File: config.mk
export PLATFORM = ihp-sg13g2
export DESIGN_NAME = hh_gate_euler
export DESIGN_NICKNAME = d
export VERILOG_FILES = /design/src/rtl/hh_gate_euler.sv
export SDC_FILE = /design/constraint.sdc
export NUM_CORES = 2
export LEC_CHECK = 0
export ABC_AREA = 1
export ABC_CLOCK_PERIOD_IN_PS = 4800
export BUFFER_PORTS_ARGS = -buffer_cell sg13g2_buf_2
export CAP_MARGIN = 20
export CORE_ASPECT_RATIO = 0.8
export CORE_MARGIN = 20
export CORE_UTILIZATION = 50
export CTS_CLUSTER_DIAMETER = 200
export DETAILED_ROUTE_END_ITERATION = 10
export HOLD_SLACK_MARGIN = 0.02
export PLACE_DENSITY = 0.69
export SLEW_MARGIN = 0
export SYNTH_ARGS = -nofsm -noshare
export SYNTH_HDL_FRONTEND = slang
export SYNTH_SLANG_ARGS = --single-unit
File: constraint.sdc
create_clock -name clk -period 4.8 [get_ports clk]
set_input_delay 0.24 -clock clk [delete_from_list [all_inputs] [get_ports clk]]
set_output_delay 0.24 -clock clk [all_outputs]
set_load 0.02 [all_outputs]
File: src/rtl/hh_gate_euler.sv
// rtl/hh_gate_euler.sv - forward-Euler update of one HH gating variable using one shared multiplier
module hh_gate_euler #(
    parameter int W      = 22,
    parameter int FRAC   = 12,
    parameter int DT     = 41,
    parameter int G_INIT = 1297
) (
    input  logic         clk,
    input  logic         rst,
    input  logic         in_valid,
    output logic         in_ready,
    input  logic [W-1:0] alpha,
    input  logic [W-1:0] beta,
    input  logic         init_load,
    input  logic [W-1:0] init_val,
    output logic [W-1:0] g_out,
    output logic         out_valid,
    output logic         busy
);

    typedef enum logic [2:0] {IDLE, MUL1, MUL2, MUL3, UPD} state_t;

    localparam logic signed [W-1:0] ONE   = W'(1 << FRAC);
    localparam logic signed [W-1:0] DT_C  = W'(DT);
    localparam logic signed [W-1:0] G_RST = W'(G_INIT);
    localparam logic signed [W-1:0] S_MAX = {1'b0, {(W-1){1'b1}}};
    localparam logic signed [W-1:0] S_MIN = {1'b1, {(W-1){1'b0}}};

    state_t state_q, state_d;
    logic signed [W-1:0] a_q, a_d, b_q, b_d, g_q, g_d;
    logic signed [W-1:0] t1_q, t1_d, t2_q, t2_d, t3_q, t3_d;
    logic                ov_q, ov_d;

    logic signed [W-1:0]   op_a, op_b, mul_res, diff_sat;
    logic signed [2*W-1:0] prod;
    logic signed [W:0]     diff, sum;

    // Gate values live in [0, 1.0]; anything outside is pinned to the nearest bound.
    function automatic logic signed [W-1:0] clamp_g(input logic signed [W:0] x);
        if (x[W])
            return '0;
        else if (x > $signed({1'b0, ONE}))
            return ONE;
        else
            return x[W-1:0];
    endfunction

    always_comb begin
        op_a = '0;
        op_b = '0;
        case (state_q)
            MUL1: begin op_a = a_q;  op_b = ONE - g_q; end
            MUL2: begin op_a = b_q;  op_b = g_q;       end
            MUL3: begin op_a = DT_C; op_b = diff_sat;  end
            default: ;
        endcase
    end

    assign prod    = op_a * op_b;
    assign mul_res = prod[W+FRAC-1:FRAC];

    assign diff     = {t1_q[W-1], t1_q} - {t2_q[W-1], t2_q};
    assign diff_sat = (diff[W] != diff[W-1]) ? (diff[W] ? S_MIN : S_MAX) : diff[W-1:0];
    assign sum      = {g_q[W-1], g_q} + {t3_q[W-1], t3_q};

    always_comb begin
        state_d = state_q;
        a_d     = a_q;
        b_d     = b_q;
        g_d     = g_q;
        t1_d    = t1_q;
        t2_d    = t2_q;
        t3_d    = t3_q;
        ov_d    = 1'b0;
        case (state_q)
            IDLE: begin
                if (init_load) begin
                    g_d = clamp_g({init_val[W-1], init_val});
                end else if (in_valid) begin
                    a_d     = alpha;
                    b_d     = beta;
                    state_d = MUL1;
                end
            end
            MUL1: begin t1_d = mul_res; state_d = MUL2; end
            MUL2: begin t2_d = mul_res; state_d = MUL3; end
            MUL3: begin t3_d = mul_res; state_d = UPD;  end
            UPD: begin
                g_d     = clamp_g(sum);
                ov_d    = 1'b1;
                state_d = IDLE;
            end
            default: state_d = IDLE;
        endcase
    end

    always_ff @(posedge clk) begin
        if (!rst) begin
            state_q <= IDLE;
            a_q     <= '0;
            b_q     <= '0;
            g_q     <= G_RST;
            t1_q    <= '0;
            t2_q    <= '0;
            t3_q    <= '0;
            ov_q    <= 1'b0;
        end else begin
            state_q <= state_d;
            a_q     <= a_d;
            b_q     <= b_d;
            g_q     <= g_d;
            t1_q    <= t1_d;
            t2_q    <= t2_d;
            t3_q    <= t3_d;
            ov_q    <= ov_d;
        end
    end

    assign in_ready  = (state_q == IDLE) && !init_load;
    assign busy      = (state_q != IDLE);
    assign g_out     = g_q;
    assign out_valid = ov_q;

endmodule
After elaboration in Yosys (flattened, before gate mapping)
Index checks and enable logic that the tools add are counted.
{ "word_totals": {"register_bits": 136, "in_bits": 70, "out_inout_bits": 25, "elab_cells": 45} }
{ "op_classes": {"add_sub_neg": 3, "mul": 1, "n_lt_le_gt_ge": 2, "eq_ne": 8, "muxes": 14, "bitwise_logic": 1, "n_reduce_logical": 8} }
{ "ops": {"columns": ["cell", "count"], "rows": [
  ["one-hot mux 22 bit (3 select lines)", 2],
  ["two-way mux 22 bit", 5],
  ["one-hot mux 22 bit (2 select lines)", 1],
  ["two-way mux 21 bit", 2],
  ["multiplier 22 x 22 -> 34 bit", 1],
  ["adder 22 x 22 -> 23 bit", 1],
  ["greater-than comparator 23 x 14 -> 1 bit, second input constant", 1],
  ["subtractor 22 x 22 -> 23 bit", 1],
  ["greater-than comparator 22 x 14 -> 1 bit, second input constant", 1],
  ["subtractor 14 x 22 -> 22 bit, first input constant", 1],
  ["one-hot mux 3 bit (4 select lines)", 1],
  ["equality test 3 x 2 -> 1 bit, second input constant", 2],
  ["two-way mux 3 bit", 2],
  ["inequality test 2 bit, second input constant", 3],
  ["AND reduction 2 bit", 2],
  ["equality test 3 x 1 -> 1 bit, second input constant", 1],
  ["equality test 3 bit, second input constant", 1],
  ["logical NOT 3 bit", 1],
  ["AND reduction 3 bit", 1],
  ["nonzero test 3 bit", 1],
  ["nonzero test 2 bit", 1],
  ["logical AND 1 bit", 1],
  ["logical NOT 1 bit", 1],
  ["two-way mux 1 bit", 1],
  ["2 further kinds", 2]
]} }

Logic depth before layout (Yosys ltp)
{ "logic_depth": {"ltp_word": 5, "depth_mapped": 77, "ltp_nobuf": 74} }

Worst setup path after synthesis
OpenSTA, ideal clock, no wires.
{ "synth_path": {"kind": "register to register", "start": "register t2_q[0]", "end": "register t2_q[21]", "setup_ns": 0.123, "arrival_ns": 4.828, "t_required_ns": 4.677, "path_slack_ns": -0.151, "path_stages_with_launch": 57, "n_path_buf": 5, "period_less_slack_ns": 4.951, "cell_sequence": "dfrbpq_1 inv_4 nor2_2 o21ai_1 nand2_2 nand2_2 nand2_2 nand3_1 nand3_1 nand2_2 nand3_1 nand2_2 nand2_2 nand2_2 nand2_2 nand2_2 nand2_2 nand2_2 (+21 left out) xor2_1 xor2_1 xor2_1 xor2_1 xor2_1 xor2_1 xor2_1 xor2_1 xor2_1 xor2_1 nor2b_1 nand2_2 nand3_1 nand2_2 nand2_1 nand2_2 nand2_2 a21oi_2"} }
{ "synth_via": {"elab_chain_cells": 5, "elab_cells_between_ends": 6, "cone_classes": "1 x add/sub; 1 x mul; 1 x eq/ne; 3 x mux"} }
{ "synth_lines": {"columns": ["item", "line", "text"], "rows": [
  ["start, declared", "31", "logic signed [W-1:0] t1_q, t1_d, t2_q, t2_d, t3_q, t3_d;"],
  ["start signal, assigned", "113", "t2_q <= t2_d;"],
  ["subtractor 22 x 22 -> 23 bit *", "62", "assign diff = {t1_q[W-1], t1_q} - {t2_q[W-1], t2_q};"],
  ["two-way mux 22 bit or inequality test 1 bit (tied branches)", "63", "assign diff_sat = (diff[W] != diff[W-1]) ? (diff[W] ? S_MIN : S_MAX) : diff[W-1:0];"],
  ["two-way mux 22 bit *", "63", null],
  ["one-hot mux 22 bit (3 select lines) *", "51", "case (state_q)"],
  ["multiplier 22 x 22 -> 34 bit *", "59", "assign prod = op_a * op_b;"]
]} }
Mark *: on every way between the ends. The rest lies on a longest branch, timed or not.
A chain may end at the register's enable or synchronous reset.

Worst setup path in the final report
{ "layout_path": {"start": "register t2_q[1]", "end": "register t2_q[20]"} }
Same word-level chain as after synthesis.

==> out/qor.csv <==
metric;value;unit
fin_skew;0.00938;ns
wl_metal2;59300;um
placedInstanceArea;0.0552;sq mm
crit_top_cell;nand2_2;
die_area;0.117;sq mm
fp.dieW;378;um
firstDrtPassIters;5;
fin_crit;5.84;ns
area_growth;34.0;%
grtUsagemetal2;0.299;
max_stage_delay;0.29;ns
start_kind;register;
worstMarginPinSlew;0.348;ns
syn-cell-area;0.0456;sq mm
antenna_left;0;
antenna_cells;0;
drive_gt1_frac;0.145;
grt.overflow.total;0;
start_util;0.511;
drt-initial-drc-count;1730;
gp_congestion;0.497;
max_freq;171;MHz
outcome;finished with violations;
synth.top_cell.area_share;0.136;
power_density;101;mW/mm^2
grt_pass1_vias;30267;
post_drt_via_cell_ratio;5.32;
setup.worst_path.class;reg2reg;
rsz0062_at_grt;true;
ys_types;39;
dp_hpwl;95600;um
synth_seq_cells;127;
cts_buffers;49;
timing.final.ws_setup;-1.04;ns
seq_area_frac_synth;0.136;
stdcell_area;0.0611;sq mm
grt_usage;0.128;
avgSynthCellArea;11.1;sq um
cts_tree;built;
drcViolationCount;0;
final_util;0.684;
num_rows;70;
slew_violations;0;
wl_metal4;8010;um
grtUsagemetal4;0.00706;
cp.arrival;6.01;ns
synth_area_leaders;dfrbpq_1 14%, xnor2_1 12%, nand2_1 11%;
drv_fanout;1;
nWellTaps;0;
cts_hold_buf;0;
finalHoldViolations;0;
end_kind;register;
wl_per_cell;20.2;um
use_metal3;0.214;
leakagePower;2130;nW
pin_count;95;
io_buffer_count;85;
clock_path_buffers;3;
ctsHtreeMaxLevel;5;
core-area;0.0893;sq mm
drt-total-wl;121000;um
grt.busiest_layer;Metal2;
wl_metal3;53300;um
violations;fanout limit, setup timing;
vias;31794;
setup_viol;59;
worstPathRequired;4.96;ns
fin_nets;6047;
slew_headroom;0.861;
period_share;1.22;
netlist_instances;4121;
fin_hold_ws;0.158;ns
clk_pin_slew;0.02;ns
worstHoldPathType;in2reg;
grt_pass1_wl;185000;um
ys.flop_type;dfrbpq_1;
grt_max_degree;17;
cp_slowest_cell;nand3_1;
cts.sinks;127;
vdd_drop_max;10800;uV
max_cap_violations;0;
seqCellArea;0.00623;sq mm
fillers;4676;
multiInputGateArea;0.0343;sq mm
yosysTopAreaCell;dfrbpq_1;
antenna_found_initial;0;
die_h;310;um
insertion_delay;0.29;ns
path_max_fanout;7;
yosys_warnings;1;
total_power;6.15;mW
cts-root-buf;buf_16;
## where the power goes
group | switching [mW] | internal (mW)
registers | 0.0543 | 1.58
logic | 1.44 | 1.09
clock network | 0.505 | 1.48
## kinds of logic (layout without fill, tap and decap cells)
group | Yosys count | in the layout | synth area share
AOI/OAI and AO/OA | 702 | 702 | 0.151
xor gates and xnor gates | 712 | 712 | 0.227
buffers and inverters | 645 | 2367 | 0.128
DFF | 127 | 127 | 0.136
other | 2 | 136 | 0.000318
and+or+nand+nor | 1933 | 1933 | 0.357
## cells in the mapped netlist, drive strengths merged, types with 13 or more instances
cell and n:
o21ai 198, a22oi 45, buf 210, and2 78
nor2 382, xor2 346, nand2 947, nand2b 127
xnor2 366, nor2b 98, a21o 82, nand3 256
nor3 13, inv 435, dfrbpq 127, nand3b 13
a21oi 369
## flip-flops by register name, indices dropped and copies added, names as in the netlist
| signal | cells |
|---|---|
| a_q | 22 |
| g_out | 13 |
| state_q | 3 |
| t3_q | 22 |
| t2_q | 22 |
| b_q | 22 |
| out_valid | 1 |
| t1_q | 22 |
## cells in the final DEF, fill, tap and decap left out, types with 10 or more instances in the layout
| cell | instances |
|---|---|
| a21o_1 | 81 |
| a21oi_1 | 305 |
| a21oi_2 | 64 |
| a22oi_1 | 45 |
| and2_1 | 77 |
| buf_1 | 1607 |
| buf_16 | 50 |
| buf_2 | 203 |
| buf_4 | 38 |
| buf_8 | 33 |
| dfrbpq_1 | 125 |
| inv_1 | 388 |
| inv_2 | 32 |
| inv_4 | 15 |
| nand2_1 | 626 |
| nand2_2 | 321 |
| nand2b_1 | 109 |
| nand2b_2 | 18 |
| nand3_1 | 256 |
| nand3b_1 | 13 |
| nor2_1 | 315 |
| nor2_2 | 67 |
| nor2b_1 | 80 |
| nor2b_2 | 18 |
| nor3_1 | 10 |
| o21ai_1 | 198 |
| tiehi | 127 |
| xnor2_1 | 366 |
| xor2_1 | 346 |
## final timing paths
check / startpoint / to / slack, ns / depth (start not counted)
setup / recovery: t2_q[1] / t2_q[20] / -1.04 / 67
hold / removal: beta[11] / b_q[11] / 0.16 / 3
setup reg to reg: t2_q[1] / t2_q[20] / -1.04 / 67
hold reg to reg: a_q[18] / a_q[18] / 0.29 / 2
## metal layers
layer | vias up | share of wire
Metal4 | 20 | 0.066
Metal5 | - | 0.0014
Metal3 | 1151 | 0.44
Metal2 | 14043 | 0.49
Metal1 | 16580 | -
## worst max-delay path: cells and delay by family, from the launching register on
| family | cells | cell delay, ns |
|---|---|---|
| AND/OR/NAND/NOR | 46 | 3.11 |
| XOR/XNOR | 8 | 1.23 |
| buffers and inverters | 10 | 0.94 |
| AO/OA/AOI/OAI | 3 | 0.26 |
| flip-flops | 1 | 0.19 |
## layout make-up
cell class,instances,share of cell area
clock inverter,1,0.0000891
tie,136,0.0162
timing repair buffer,1881,0.243
inverter,435,0.0412
multi-input combinational,3347,0.561
sequential,127,0.102
clock buffer,50,0.0365
## per-stage QoR
stage | TNS, ns | setup slack [ns] | std cells
6_report | -41.91 | -1.04 | 5977
5_1_grt | -67.84 | -1.51 | 5977
4_1_cts | -29.54 | -0.758 | 5876
3_5_place_dp | -29.90 | -0.881 | 5582
3_3_place_gp | -23.26 | -0.751 | 5582
2_1_floorplan | -0.313 | -0.0980 | 4255
## repair_timing
item / in CTS / in global routing
pin swaps: 135 / 239
cloned: 0 / 0
setup buffers: 243 / 125
resized for setup: 82 / 174
setup endpoints to repair: 54 / 59
(Power assumes the default switching activity.)
